<file path="src/rtl/rstgen_seq_if.sv">
// CSR bus bundle for rstgen_seq: the address, write strobe and write data come
// from the bus master; the registered read data goes back to it.
interface rstgen_seq_if;
   logic [13:0] csr_a;
   logic        csr_we;
   logic [31:0] csr_di;
   logic [31:0] csr_do;

   modport master (output csr_a, output csr_we, output csr_di, input csr_do);
   modport slave  (input csr_a, input csr_we, input csr_di, output csr_do);
endinterface

</file>
<file path="src/rtl/rstgen_seq.sv">
// Sequenced reset controller: debounces the reset sources, then releases the
// reset domains one by one in index order. Software can request a full reset,
// hold individual domains, read the reset cause and count re-entries to HOLD.
//
// state   | meaning
// --------+---------------------------------------------------------------
// HOLD    | all domains held, debounce counter running down to zero
// RELEASE | domains being released one per release_gap cycles
// RUN     | all domains released by the sequencer, waiting for a trigger
module rstgen_seq #(
   parameter logic [3:0] csr_addr    = 4'h2,
   parameter int         ndomains    = 4,
   parameter int         debounce_w  = 20,
   parameter int         release_gap = 16,
   parameter int         sync_stages = 2
) (
   input  logic                sys_clk,
   input  logic                sys_rst_n,
   input  logic                resetin,
   input  logic                hard_reset_i,
   rstgen_seq_if.slave         csr,
   output logic [ndomains-1:0] rst_o,
   output logic                rst_done_o
);
   localparam int idx_w = (ndomains > 1) ? $clog2(ndomains) : 1;
   localparam int gap_w = (release_gap > 1) ? $clog2(release_gap) : 1;
   localparam logic [gap_w-1:0] gap_reload = gap_w'(release_gap - 1);

   typedef enum logic [1:0] {
      HOLD    = 2'd0,
      RELEASE = 2'd1,
      RUN     = 2'd2
   } state_t;

   state_t                 state_q, state_d;
   logic [sync_stages-1:0] sync_q, sync_d;
   logic [debounce_w-1:0]  deb_q, deb_d;
   logic [gap_w-1:0]       gap_q, gap_d;
   logic [idx_w-1:0]       idx_q, idx_d;
   logic [ndomains-1:0]    seq_q, seq_d;
   logic [ndomains-1:0]    mask_q, mask_d;
   logic [ndomains-1:0]    rst_q, rst_d;
   logic                   done_q, done_d;
   logic [3:0]             cause_q, cause_d;
   logic [15:0]            count_q, count_d;
   logic [31:0]            do_q, do_d;

   logic btn_s, sel, wr0, wr1, sw_req, trig;
   logic unused_csr;

   assign unused_csr = ^{csr.csr_di[31:8+ndomains], csr.csr_di[7:4], csr.csr_a[9:2]};

   // Synchroniser on the button and CSR write decode; all trigger sources merge here
   always_comb begin
      sync_d = {sync_q[sync_stages-2:0], resetin};
      btn_s  = sync_q[sync_stages-1];
      sel    = (csr.csr_a[13:10] == csr_addr);
      wr0    = sel & csr.csr_we & (csr.csr_a[1:0] == 2'd0);
      wr1    = sel & csr.csr_we & (csr.csr_a[1:0] == 2'd1);
      sw_req = wr0 & csr.csr_di[0];
      trig   = btn_s | hard_reset_i | sw_req;
   end

   // Sequencer next state: any trigger restarts the debounce hold from scratch
   always_comb begin
      state_d = state_q;
      deb_d   = deb_q;
      gap_d   = gap_q;
      idx_d   = idx_q;
      seq_d   = seq_q;
      done_d  = done_q;
      count_d = count_q;
      if (trig) begin
         state_d = HOLD;
         deb_d   = '1;
         seq_d   = '1;
         done_d  = 1'b0;
         if (state_q != HOLD && count_q != 16'hFFFF) count_d = count_q + 16'd1;
      end else begin
         case (state_q)
            HOLD: begin
               if (deb_q == '0) begin
                  seq_d[0] = 1'b0;
                  gap_d    = gap_reload;
                  idx_d    = idx_w'(1);
                  if (ndomains == 1) begin
                     state_d = RUN;
                     done_d  = 1'b1;
                  end else begin
                     state_d = RELEASE;
                  end
               end else begin
                  deb_d = deb_q - debounce_w'(1);
               end
            end
            RELEASE: begin
               if (gap_q == '0) begin
                  seq_d[idx_q] = 1'b0;
                  gap_d        = gap_reload;
                  if (int'(idx_q) == ndomains - 1) begin
                     state_d = RUN;
                     done_d  = 1'b1;
                  end else begin
                     idx_d = idx_q + idx_w'(1);
                  end
               end else begin
                  gap_d = gap_q - gap_w'(1);
               end
            end
            RUN: ;
            default: state_d = HOLD;
         endcase
      end
   end

   // CSR side: mask, sticky cause with set-over-clear, registered read mux
   always_comb begin
      mask_d  = wr0 ? csr.csr_di[8 +: ndomains] : mask_q;
      cause_d = (cause_q & ~(wr1 ? csr.csr_di[3:0] : 4'h0))
              | {sw_req, hard_reset_i, btn_s, 1'b0};
      rst_d   = seq_d | mask_d;
      do_d    = '0;
      if (sel) begin
         case (csr.csr_a[1:0])
            2'd0: begin
               do_d[8 +: ndomains] = mask_q;
               do_d[1:0]           = state_q;
            end
            2'd1:    do_d[3:0]  = cause_q;
            2'd2:    do_d[15:0] = count_q;
            default: do_d       = '0;
         endcase
      end
   end

   // State registers; power-on reset holds every domain and records POR
   always_ff @(posedge sys_clk or negedge sys_rst_n) begin
      if (!sys_rst_n) begin
         state_q <= HOLD;
         sync_q  <= '0;
         deb_q   <= '1;
         gap_q   <= '0;
         idx_q   <= '0;
         seq_q   <= '1;
         mask_q  <= '0;
         rst_q   <= '1;
         done_q  <= 1'b0;
         cause_q <= 4'b0001;
         count_q <= '0;
         do_q    <= '0;
      end else begin
         state_q <= state_d;
         sync_q  <= sync_d;
         deb_q   <= deb_d;
         gap_q   <= gap_d;
         idx_q   <= idx_d;
         seq_q   <= seq_d;
         mask_q  <= mask_d;
         rst_q   <= rst_d;
         done_q  <= done_d;
         cause_q <= cause_d;
         count_q <= count_d;
         do_q    <= do_d;
      end
   end

   assign rst_o      = rst_q;
   assign rst_done_o = done_q;
   assign csr.csr_do = do_q;
endmodule

</file>
<file path="src/flat_wrapper.sv">
// flat-port wrapper written by rule: the top's interface ports become plain ports
module rstgen_seq_flat 
#(
   parameter logic [3:0] csr_addr    = 4'h2,
   parameter int         ndomains    = 4,
   parameter int         debounce_w  = 20,
   parameter int         release_gap = 16,
   parameter int         sync_stages = 2
)
  (sys_clk, sys_rst_n, resetin, hard_reset_i, rst_o, rst_done_o, csr_csr_a, csr_csr_we, csr_csr_di, csr_csr_do);
  rstgen_seq_if csr_i ();
  input  logic sys_clk;
  input  logic sys_rst_n;
  input  logic resetin;
  input  logic hard_reset_i;
  output logic [ndomains-1:0] rst_o;
  output logic rst_done_o;
  input wire logic [$bits(csr_i.csr_a)-1:0] csr_csr_a;
  input wire logic [$bits(csr_i.csr_we)-1:0] csr_csr_we;
  input wire logic [$bits(csr_i.csr_di)-1:0] csr_csr_di;
  output wire logic [$bits(csr_i.csr_do)-1:0] csr_csr_do;
  assign csr_i.csr_a = csr_csr_a;
  assign csr_i.csr_we = csr_csr_we;
  assign csr_i.csr_di = csr_csr_di;
  assign csr_csr_do = csr_i.csr_do;
  rstgen_seq #(.csr_addr(csr_addr), .ndomains(ndomains), .debounce_w(debounce_w), .release_gap(release_gap), .sync_stages(sync_stages)) u_core (.sys_clk(sys_clk), .sys_rst_n(sys_rst_n), .resetin(resetin), .hard_reset_i(hard_reset_i), .csr(csr_i), .rst_o(rst_o), .rst_done_o(rst_done_o));
endmodule
</file>
<file path="config.mk">
export PLATFORM = asap7
export DESIGN_NAME = rstgen_seq_flat
export DESIGN_NICKNAME = d
export VERILOG_FILES = /design/src/rtl/rstgen_seq_if.sv /design/src/rtl/rstgen_seq.sv /design/src/flat_wrapper.sv
export SDC_FILE = /design/constraint.sdc
export NUM_CORES = 1
export LEC_CHECK = 0
export ABC_AREA = 1
export CAP_MARGIN = 5
export CORE_MARGIN = 3
export CORE_UTILIZATION = 45
export CORNER = BC
export CTS_CLUSTER_SIZE = 28
export DETAILED_ROUTE_END_ITERATION = 6
export DONT_BUFFER_PORTS = 1
export GPL_ROUTABILITY_DRIVEN = 0
export HOLD_SLACK_MARGIN = 12.0
export PLACE_DENSITY = 0.69
export RECOVER_POWER = 100
export REMOVE_ABC_BUFFERS = 1
export SLEW_MARGIN = 10
export SYNTH_ARGS = -nofsm -noshare
export SYNTH_HDL_FRONTEND = slang
export SYNTH_SLANG_ARGS = --single-unit
</file>
<file path="constraint.sdc">
# times in ps, capacitances in fF
create_clock -name sys_clk -period 262 [get_ports sys_clk]
set_clock_uncertainty 10 [all_clocks]
set_input_delay 26.2 -clock sys_clk [delete_from_list [all_inputs] [get_ports sys_clk]]
set_output_delay 26.2 -clock sys_clk [all_outputs]
set_load 3 [all_outputs]
</file>
==> results.md, run 1 <==
- Status: finished with violations
- Failing checks: slew limit
- Largest family of logic cells by synthesized area: simple AND/OR/NAND/NOR gates
- TritonCTS Buffers: 9
- Post-route setup TNS: 0 ps
- Max VDD drop: 3980 µV
- Period minus WS final: 242 ps
- Crit. End Element: flop
- GRT overflow: 0
- Post-synthesis simple-gate area fraction: 23.4%
- Wire length on M4: 112 µm
- Final wirelength: 1210 µm
- Root Buffer Master: BUFx4
- Worst Setup Start Kind: flop
- Nets: 658
- Pwr per Cell Area: 9820 nW/µm²
- Placed instance area: 70.8 µm²
- Row cnt: 43
- DR WL M3: 587 µm
- Worst Path Arrival: 266 ps
- Avg WL per Cell: 1.74 µm
- FMAX: 4130 MHz
- Initial Utilization: 47.0%
- Post-synthesis xor/xnor area fraction: 4.68%
- Largest net degree at the start of global routing: 80
- Tightest Pin Transition: 361 ps
- TritonRoute pass-1 iters: 4
- Leak: 0.0392 µW
- Maxcap violations: 0
- I/O Buffers: 0
- Number of global-route vias before repair: 3973
- Via count: 4090
- Max Transition Viols Final: 50
- Filler cells: 753
- Cell area after layout: 76.8 µm²
- GRT Util Overall: 4.67%
- M2 wire length: 465 µm
- Seq/Total Area, Yosys: 45.7%
- Hold crit path type: primary input to flop
- Clk sinks: 79
- Worst-skew pair later-pin latency: 48 ps
- Adder-Cell Fraction of Synth Area: 0%
- Synthesized area: 65.5 µm²
- Syn Inst Count: 456
- Die Y: 18.1 µm
- IO Pins: 88
- Final hold vios: 0
- Crit path max fanout: 12
- Synth warn: 1
- Post-synthesis compound-gate area fraction: 17.1%
- P&R area growth vs syn: 17.3%
- # H-tree levels: 3
- Die ar.: 326 µm²
- Post-DP HPWL: 885 µm
- Drc violations: 0
- Die extent in x: 18.1 µm
- Synth cell types: 33
- Post-route ant nets: 0
- CTS tree: built
- CORE AREA: 139 µm²
- Setup Viol. Count Final: 0
- Via-per-instance ratio: 5.86
- Tcrit/Tclk final: 92.4%
- Share of layout cells above drive strength 1: 25.3%
- Antenna diode count: 0
- Avg Inst Size Synth: 0.144 µm²
- RSZ-0062 raised after global routing: false
- Slew HR: -12.9%
- Worst endpoint required time: 286 ps
- Register area: 29.9 µm²
- CTS Buffer Depth: 2
- Multi-input logic area: 29.2 µm²
- Type of the worst setup path: flop to flop
- First-pass GRT wire length: 1980 µm
- CTS clk-pin slew, worst paths: 18 ps
- Register bit total from synthesis: 79
- Drt first-iter violations: 68
timing repair:
action	in CTS	in global routing
hold buffers	63	1
setup endpoints to repair	0	0
setup buffers	0	0
endpoints found under the hold margin	114	1
sequential cells by signal, indices dropped and copies added, names as in the netlist, 4 cells and up:
signal / count
u_core.rst_o: 4
u_core.deb_q: 20
u_core.gap_q: 4
u_core.mask_q: 4
u_core.cause_q: 4
u_core.count_q: 16
u_core.seq_q: 4
u_core.csr.csr_do: 16
report_power, final:
part | switching [µW] | internal, µW
registers | 4.72 | 351
clock network | 164 | 139
logic | 59.3 | 35.9
total | 228 | 526
layout make-up:
cell class / instances / area share, %
clock buffers: 12 / 1.82
well taps: 86 / 3.27
repair buffers: 74 / 7.18
multi-input cells: 264 / 38.1
inverters: 84 / 4.80
clock inverters: 4 / 0.437
tie cells: 95 / 5.41
flip-flops and latches: 79 / 39.0
per-stage QoR:
stage	hold slack (ps)	util, %	instances	worst slack [ps]	total power, µW
finish	16.8	55.2	698	19.9	754
global route	12.7	55.2	698	10.5	779
CTS	13.5	55.6	697	23.5	759
detailed placement	6.35	50.9	618	27.3	424
global placement	6.33	50.9	618	29.8	423
floorplan	-9.59	-	522	22.2	418
Yosys cell counts, drive strengths merged:
cell	n	area (µm²)
AND2	18	1.57
AND3	21	1.85
AND4	1	0.102
AO21	23	2.01
AO22	6	0.787
AOI21	14	1.63
AOI211	1	0.175
AOI22	2	0.292
BUF	27	2.19
DFFASRHQN	79	29.9
INV	84	3.72
NAND2	38	3.62
NAND3	8	1.68
NOR2	50	5.07
NOR3	5	1.06
OA21	8	0.816
OAI21	43	5.02
OAI22	3	0.437
OR2	3	0.262
OR3	1	0.0875
TIEHI	1	0.0437
TIELO	1	0.0437
XNOR2	1	0.160
XOR2	18	2.90
placed cells by master (no fill, tap or decap), types with 17 or more instances in the layout:
cell and instances:
OAI21x1 43, AO21x1 23, DFFASRHQNx1 79, NAND2x1 34, AND2x2 18, XOR2x2 17, BUFx2 68, AND3x1 21
INVx1 83, NOR2x1 42, TIEHIx1 79
critical path: stages (launching register included):
cell	delay [ps]
DFFASRHQNx1	52
AND3x1	32
NAND2x2	19
NOR3x1	15
AOI21x1	23
BUFx2	35
AND2x2	21
NOR2x1	10
OAI21x1	7
final timing paths:
kind / to / from / depth (start not counted) / slack, ps
max: u_core.deb_q[9]$_DFFE_PN1P_ / u_core.deb_q[0]$_DFFE_PN1P_ / 8 / 20
min in group asynchronous: u_core.csr.csr_do[6]$_DFF_PN0_ / sys_rst_n / 5 / 55
max in group asynchronous: u_core.rst_o[3]$_DFF_PN1_ / sys_rst_n / 5 / 25
max reg2reg: u_core.deb_q[9]$_DFFE_PN1P_ / u_core.deb_q[0]$_DFFE_PN1P_ / 8 / 20
min reg2reg: u_core.sync_q[1]$_DFF_PN0_ / u_core.sync_q[0]$_DFF_PN0_ / 1 / 22
min: u_core.csr.csr_do[3]$_DFF_PN0_ / csr_csr_a[13] / 4 / 17
cells by family (layout without fill, tap and decap cells):
family	count (synthesis)	in the layout
AOI/OAI and AO/OA	100	100
xor gates and xnor gates	19	19
buffers and inverters	111	174
DFF	79	79
other	2	95
and+or+nand+nor	145	145
per-layer routing:
layer  track usage [%]  up-vias  part of all wire [%]
M7                   0        -                     0
M2                9.98     2289                    38
M4                2.12       43                   9.2
M6                   0        0                     0
M3                9.01      151                    48
M1                   -     1607                     -
M5                1.77        0                   4.0
No activity file was read; power rests on OpenSTA's default activity.
==> run 2, diff against run 1 <==
--- a/config.mk
+++ b/config.mk
@@ -7,6 +7,7 @@
 export LEC_CHECK = 0
 export ABC_AREA = 1
 export CAP_MARGIN = 5
+export CORE_ASPECT_RATIO = 0.6
 export CORE_MARGIN = 3
 export CORE_UTILIZATION = 45
 export CORNER = BC
==> run 2 against run 1 <==
Net effect: the flow now finishes without violations; via count up 4.3%; critical path type unchanged; cell count down 2.6%; routed wire length up 6.9%; fmax down 1.7%; largest power group unchanged; critical path depth up 1; clock-buffer cell count down 3.
==> results.md, run 2 (synthesis results as in run 1) <==
- GRT Util Overall: 4.87% (+0.20 points)
- Die extent in x: 21.6 µm (+19%)
- Post-DP HPWL: 956 µm (+8.1%)
- Antenna diode count: 0 (unchanged)
- Critical-path cell list: NAND2x2, NOR2x1, NAND2x2, NOR2x1, NAND2x1, OAI21x1, NAND2x1, NOR2x1, AOI21x1
- Worst endpoint required time: 288 ps (+2 ps)
- Most flop-heavy register: u_core.deb_q
- Post-CTS Hold Fix Bufs: 65 (+3.2%)
- Type of the worst setup path: flop to flop
- Crit path max fanout: 4 (-8)
- Post-route setup TNS: 0 ps (unchanged)
- Max VDD drop: 3190 µV (-20%)
- Tcrit/Tclk final: 94.0% (+1.6 points)
- Final wirelength: 1300 µm (+6.9%)
- I/O Buffers: 0 (unchanged)
- IO Pins: 88 (unchanged)
- Hold crit path type: primary input to flop
- Place WS: 25.4 ps (-1.96 ps)
- Tightest Pin Transition: 307 ps (-54.6 ps)
- Number of global-route vias before repair: 3881 (-2.3%)
- Row cnt: 33 (-23%)
- RSZ-0062 raised after global routing: false
- Placed cells: 599 (-3.1%)
- Critical-path top delay cell: DFFASRHQNx1
- Slew HR: 4.18% (+17 points)
- Leak: 0.0391 µW (-0.49%)
- Die Y: 15.3 µm (-15%)
- Commonest non-fill, non-tap cell in the layout: INVx1
- Pwr per Cell Area: 9680 nW/µm² (-1.4%)
- CTS clk-pin slew, worst paths: 21 ps (+3 ps)
- CTS tree: built
- TritonRoute pass-1 iters: 4 (unchanged)
- Crit. End Element: flop
- Status: completed
- P&R area growth vs syn: 16.5%
- Worst Path Arrival: 272 ps (+6 ps)
- Largest net degree at the start of global routing: 75 (-6.3%)
- Share of layout cells above drive strength 1: 25.2% (-0.082 points)
- Final Instance Count excl. Fillers: 680 (-2.6%)
- CORE AREA: 138 µm² (-0.79%)
- Via-per-instance ratio: 6.27 (+7.0%)
- TritonCTS Buffers: 9 (unchanged)
- CTS Buffer Depth: 2 (unchanged)
- Final hold vios: 0 (unchanged)
- Max reg flops: 20 (unchanged)
- Drc violations: 0 (unchanged)
- Max Transition Viols Final: 0 (-100%)
- Hold_ws: 13.8 ps (-2.93 ps)
- Drt first-iter violations: 84 (+24%)
- Worst-skew pair later-pin latency: 49 ps (about the same)
- Worst Setup Start Kind: flop
- # H-tree levels: 3 (unchanged)
- Clk sinks: 79 (unchanged)
- Die ar.: 331 µm² (+1.5%)
- Final worst slack: 15.7 ps (-4.17 ps)
- FF-to-FF setup slack: 16 ps (-4 ps)
- GRT overflow: 0 (unchanged)
- Post-route ant nets: 0 (unchanged)
- Setup Viol. Count Final: 0 (unchanged)
- Root Buffer Master: BUFx4
- Cell area after layout: 76.3 µm² (-0.66%)
- Maxcap violations: 0 (unchanged)
- Setup repair bufs after CTS: 0 (unchanged)
- CP most frequent cell: NOR2x1
- Period minus WS final: 246 ps (+4.17 ps)
- Via count: 4265 (+4.3%)
- Avg WL per Cell: 1.91 µm (+9.8%)
- Most frequent cells in the layout: INVx1 (84), DFFASRHQNx1 (79), TIEHIx1 (79)
- FMAX: 4060 MHz (-1.7%)
- Initial Utilization: 47.4% (+0.37 points)
- Worst path max stage delay: 59 ps (+7 ps)
- Nets: 660 (+0.30%)
- Placed instance area: 70.4 µm² (-0.62%)
- First-pass GRT wire length: 2060 µm (+4.0%)
-- run 2: layout make-up --
class,count,area (µm²)
well taps,66,1.92
multi-input cells,264,29.1
flip-flops and latches,79,29.9
tie cells,95,4.16
clock buffers,9,0.919
inverters,84,3.67
repair buffers,76,5.69
fillers,707,61.8
clock inverters,7,0.860
-- run 2: worst paths after layout --
check,depth (start not counted),start,end
worst max-delay path,9,u_core.deb_q[3]$_DFFE_PN1P_,u_core.idx_q[1]$_DFFE_PN0P_
worst min-delay path,5,csr_csr_a[13],u_core.csr.csr_do[3]$_DFF_PN0_
worst max register to register,9,u_core.deb_q[3]$_DFFE_PN1P_,u_core.idx_q[1]$_DFFE_PN0P_
worst min register to register,1,u_core.sync_q[0]$_DFF_PN0_,u_core.sync_q[1]$_DFF_PN0_
max in group asynchronous,5,sys_rst_n,u_core.deb_q[19]$_DFFE_PN1P_
min in group asynchronous,5,sys_rst_n,u_core.deb_q[18]$_DFFE_PN1P_
-- run 2: per-layer routing --
layer,vias to the layer above,wire (µm),global-route usage [%]
M6,0,0,0
M1,1613,-,-
M4,33,155,2.01
M7,-,0,0
M5,0,57,1.51
M3,237,525,7.73
M2,2382,557,12.7
-- run 2: power by group --
group | internal [µW] | leakage, µW | switching [µW]
Clock | 102 | 0.00119 | 183
Sequential | 350 | 0.00940 | 4.67
Combinational | 38.1 | 0.0285 | 60.7
-- run 2: per-stage QoR --
step	util [%]	total power, µW
floorplan	-	418
global placement	51.0	423
detailed placement	51.0	424
CTS	55.8	742
global route	55.2	762
finish	55.2	738
-- run 2: critical path, delay by kind of cell, from the launching register on --
| family | cells | cell delay (ps) |
|---|---|---|
| compound gates | 2 | 27 |
| simple gates | 7 | 135 |
| flops | 1 | 59 |
==> run 3, diff against run 2 <==
--- a/config.mk
+++ b/config.mk
@@ -5,7 +5,6 @@
 export SDC_FILE = /design/constraint.sdc
 export NUM_CORES = 1
 export LEC_CHECK = 0
-export ABC_AREA = 1
 export CAP_MARGIN = 5
 export CORE_ASPECT_RATIO = 0.6
 export CORE_MARGIN = 3
==> run 3 against run 2 <==
Net effect: non-clock buffer count increased by 4; area after synthesis decreased by 13%; total power increased by 1.6%; clock-buffer cell count increased by 2; utilization increased by 1.3 points; largest cell class unchanged; highest routed layer unchanged.
==> results.md, run 3 <==
- Status: completed
- Predominant post-synthesis flop cell: DFFASRHQNx1
- Filler cells: 620 (-12%)
- Row cnt: 31 (-6.1%)
- Antenna diode count: 0 (unchanged)
- Number of global-route vias before repair: 3546 (-8.6%)
- Worst Path Arrival: 277 ps (+5 ps)
- Tightest Pin Transition: 288 ps (-18.2 ps)
- Die extent in x: 20.5 µm (-4.9%)
- Type of the worst setup path: flop to flop
- Hold_ws: 13.8 ps (-0.0456 ps)
- Max VDD drop: 3630 µV (+14%)
- Period minus WS final: 251 ps (+4.39 ps)
- Post-synthesis async set-or-reset flop share: 100% (unchanged)
- Yosys top cell area share: 52.7% (+6.9 points)
- FF-to-FF setup slack: 11 ps (-4 ps)
- Die Y: 14.7 µm (-4.2%)
- Synth warn: 1 (unchanged)
- Max reg flops: 20 (unchanged)
- Hold crit path type: primary input to async pin
- Yosys top cell by area: DFFASRHQNx1
- TritonRoute pass-1 iters: 4 (unchanged)
- M2 wire length: 460 µm (-17%)
- Drt first-iter violations: 118 (+40%)
- DR WL M3: 507 µm (-3.4%)
- Drc violations: 0 (unchanged)
- Worst endpoint required time: 288 ps (about the same)
- Wire length on M4: 186 µm (+20%)
- Via-per-instance ratio: 6.49 (+3.5%)
- Multi-input logic area: 22.8 µm² (-22%)
- TritonCTS Buffers: 9 (unchanged)
- CTS clk-pin slew, worst paths: 19 ps (-2 ps)
- Crit path max fanout: 9 (+5)
- First-pass GRT wire length: 1830 µm (-11%)
- Worst r2r src: u_core.count_q[3]$_DFFE_PN0P_
- Most frequent cells in the layout: DFFASRHQNx1 (79), TIEHIx1 (79), BUFx2 (74)
- GRT overflow: 0 (unchanged)
- Register area: 29.9 µm² (unchanged)
- Crit. End Element: flop
- Worst-skew pair later-pin latency: 48 ps (about the same)
- Seq/Total Area, Yosys: 52.7% (+6.9 points)
- Maxcap violations: 0 (unchanged)
- Root Buffer Master: BUFx4
- Worst Setup Start Kind: flop
- CORE AREA: 121 µm² (-12%)
- Initial Utilization: 46.9% (-0.49 points)
- Nets: 578 (-12%)
- Post-DP HPWL: 834 µm (-13%)
- # H-tree levels: 3 (unchanged)
- FMAX: 3990 MHz (-1.8%)
- Largest net degree at the start of global routing: 78 (+4.0%)
- Final hold vios: 0 (unchanged)
- CTS tree: built
- RSZ-0062 raised after global routing: false
- GRT Util Overall: 4.76% (-0.11 points)
- Setup repair bufs after CTS: 0 (unchanged)
- Avg WL per Cell: 1.99 µm (+4.5%)
- Register bit total from synthesis: 79 (unchanged)
- IO Pins: 88 (unchanged)
- P&R area growth vs syn: 20.5%
- Synthesized area: 56.8 µm² (-13%)
- Share of layout cells above drive strength 1: 30.3% (+5.0 points)
- Max Transition Viols Final: 0 (unchanged)
- Via count: 3855 (-9.6%)
- Syn Inst Count: 368 (-19%)
- Slew HR: 9.85% (+5.7 points)
- Die ar.: 302 µm² (-8.9%)
- Top-count cell post-synth: DFFASRHQNx1
- Avg Inst Size Synth: 0.154 µm² (+7.6%)
- Top post-synthesis cells by area: DFFASRHQNx1 (53%), XOR2x2 (5.9%), NAND2x1 (5.8%)
- Most flop-heavy register: u_core.deb_q
- I/O Buffers: 0 (unchanged)
- Tcrit/Tclk final: 95.7% (+1.7 points)
- Core Util, Final: 56.6% (+1.3 points)
- Most common library cells after synthesis: DFFASRHQNx1 (79), INVx1 (47), NAND2x1 (38), BUFx2 (22), XOR2x2 (21)
- Pwr per Cell Area: 10900 nW/µm² (+13%)
- CTS Buffer Depth: 2 (unchanged)
- Setup Viol. Count Final: 0 (unchanged)
- R2R Path End: u_core.count_q[0]$_DFFE_PN0P_
- Synth cell types: 31 (-6.1%)
- Leak: 0.0338 µW (-13%)
- Clk sinks: 79 (unchanged)
- Final wirelength: 1180 µm (-8.7%)
- Worst reg-to-reg path cell count: 6 (-3)
- Post-route ant nets: 0 (unchanged)
[run 3: cell count changes in the layout (fill, tap and decap cells not counted), sizes merged, moves of 6 or more]
cell / previous run / this run
INV: 90 / 52
OR3: 1 / 16
OA211: 0 / 6
NOR2: 50 / 19
AO22: 6 / 0
AND5: 0 / 6
BUF: 85 / 91
OR4: 0 / 11
AO21: 23 / 15
AOI21: 14 / 4
OAI21: 43 / 11
AND4: 1 / 10
AND3: 21 / 12
[run 3: final cells by class]
class | instances | share of cell area [%]
Clock buffer | 11 | 2.02
Clock inverter | 5 | 0.681
Inverter | 47 | 3.00
Multi-Input combinational cell | 215 | 33.2
Sequential cell | 79 | 43.7
Tap cell | 62 | 2.64
Tie cell | 95 | 6.06
Timing Repair Buffer | 80 | 8.66
[run 3: kinds of logic after synthesis]
kind of cell,count (synthesis),synth area share (%)
other cells,2,0.154
buf+inv,72,7.10
flops,79,52.7
xor+xnor,26,7.34
compound gates,51,10.1
simple gates,138,22.6
[run 3: layer usage]
metal  vias to the layer above  share of wire [%]  global-route usage, %
M1                        1418                  -                      -
M2                        2160                 39                   11.0
M3                         245                 43                   8.08
M4                          32                 16                   3.42
M5                           0                2.4                  0.983
M6                           0                  0                      0
M7                           -                  0                      0
[run 3: per-stage QoR]
step	TNS, ps	area [µm²]	setup slack, ps	std cells	power [µW]
2_1_floorplan	-42.8	58.9	-8.56	436	393
3_3_place_gp	0	61.7	15.1	509	398
3_5_place_dp	0	61.7	11.7	509	398
4_1_cts	0	68.8	6.62	594	752
5_1_grt	0	68.5	8.02	594	774
6_report	0	68.5	11.3	594	750
[run 3: how the worst max path moves through the flow]
stage | start | end | slack (ps) | depth (start not counted)
final | u_core.count_q[3]$_DFFE_PN0P_ | u_core.count_q[0]$_DFFE_PN0P_ | 11 | 6
after global routing | u_core.count_q[3]$_DFFE_PN0P_ | u_core.count_q[0]$_DFFE_PN0P_ | 8 | 6
after CTS | u_core.count_q[3]$_DFFE_PN0P_ | u_core.count_q[9]$_DFFE_PN0P_ | 7 | 6
after detailed placement | u_core.count_q[3]$_DFFE_PN0P_ | u_core.count_q[9]$_DFFE_PN0P_ | 12 | 6
after global placement | u_core.count_q[3]$_DFFE_PN0P_ | u_core.count_q[9]$_DFFE_PN0P_ | 15 | 6
after floorplan | csr_csr_a[11] | u_core.count_q[10]$_DFFE_PN0P_ | -9 | 6
[run 3: what timing repair did]
action / in CTS / in global routing
endpoints found under the setup margin: 0 / 1
hold buffers: 69 / 0
endpoints found under the hold margin: 113 / 0
[run 3: worst max-delay path: stages, from the launching register on]
cell	delay [ps]
DFFASRHQNx1	51
OR4x1	41
OR3x1	39
NOR2x1	12
AO221x2	34
BUFx2	23
XOR2x2	25
[run 3: where the power goes]
group,total (µW),switching [µW],internal [µW]
clock network,319,172,147
registers,339,4.08,335
logic,92.3,54.5,37.8
total,750,231,520
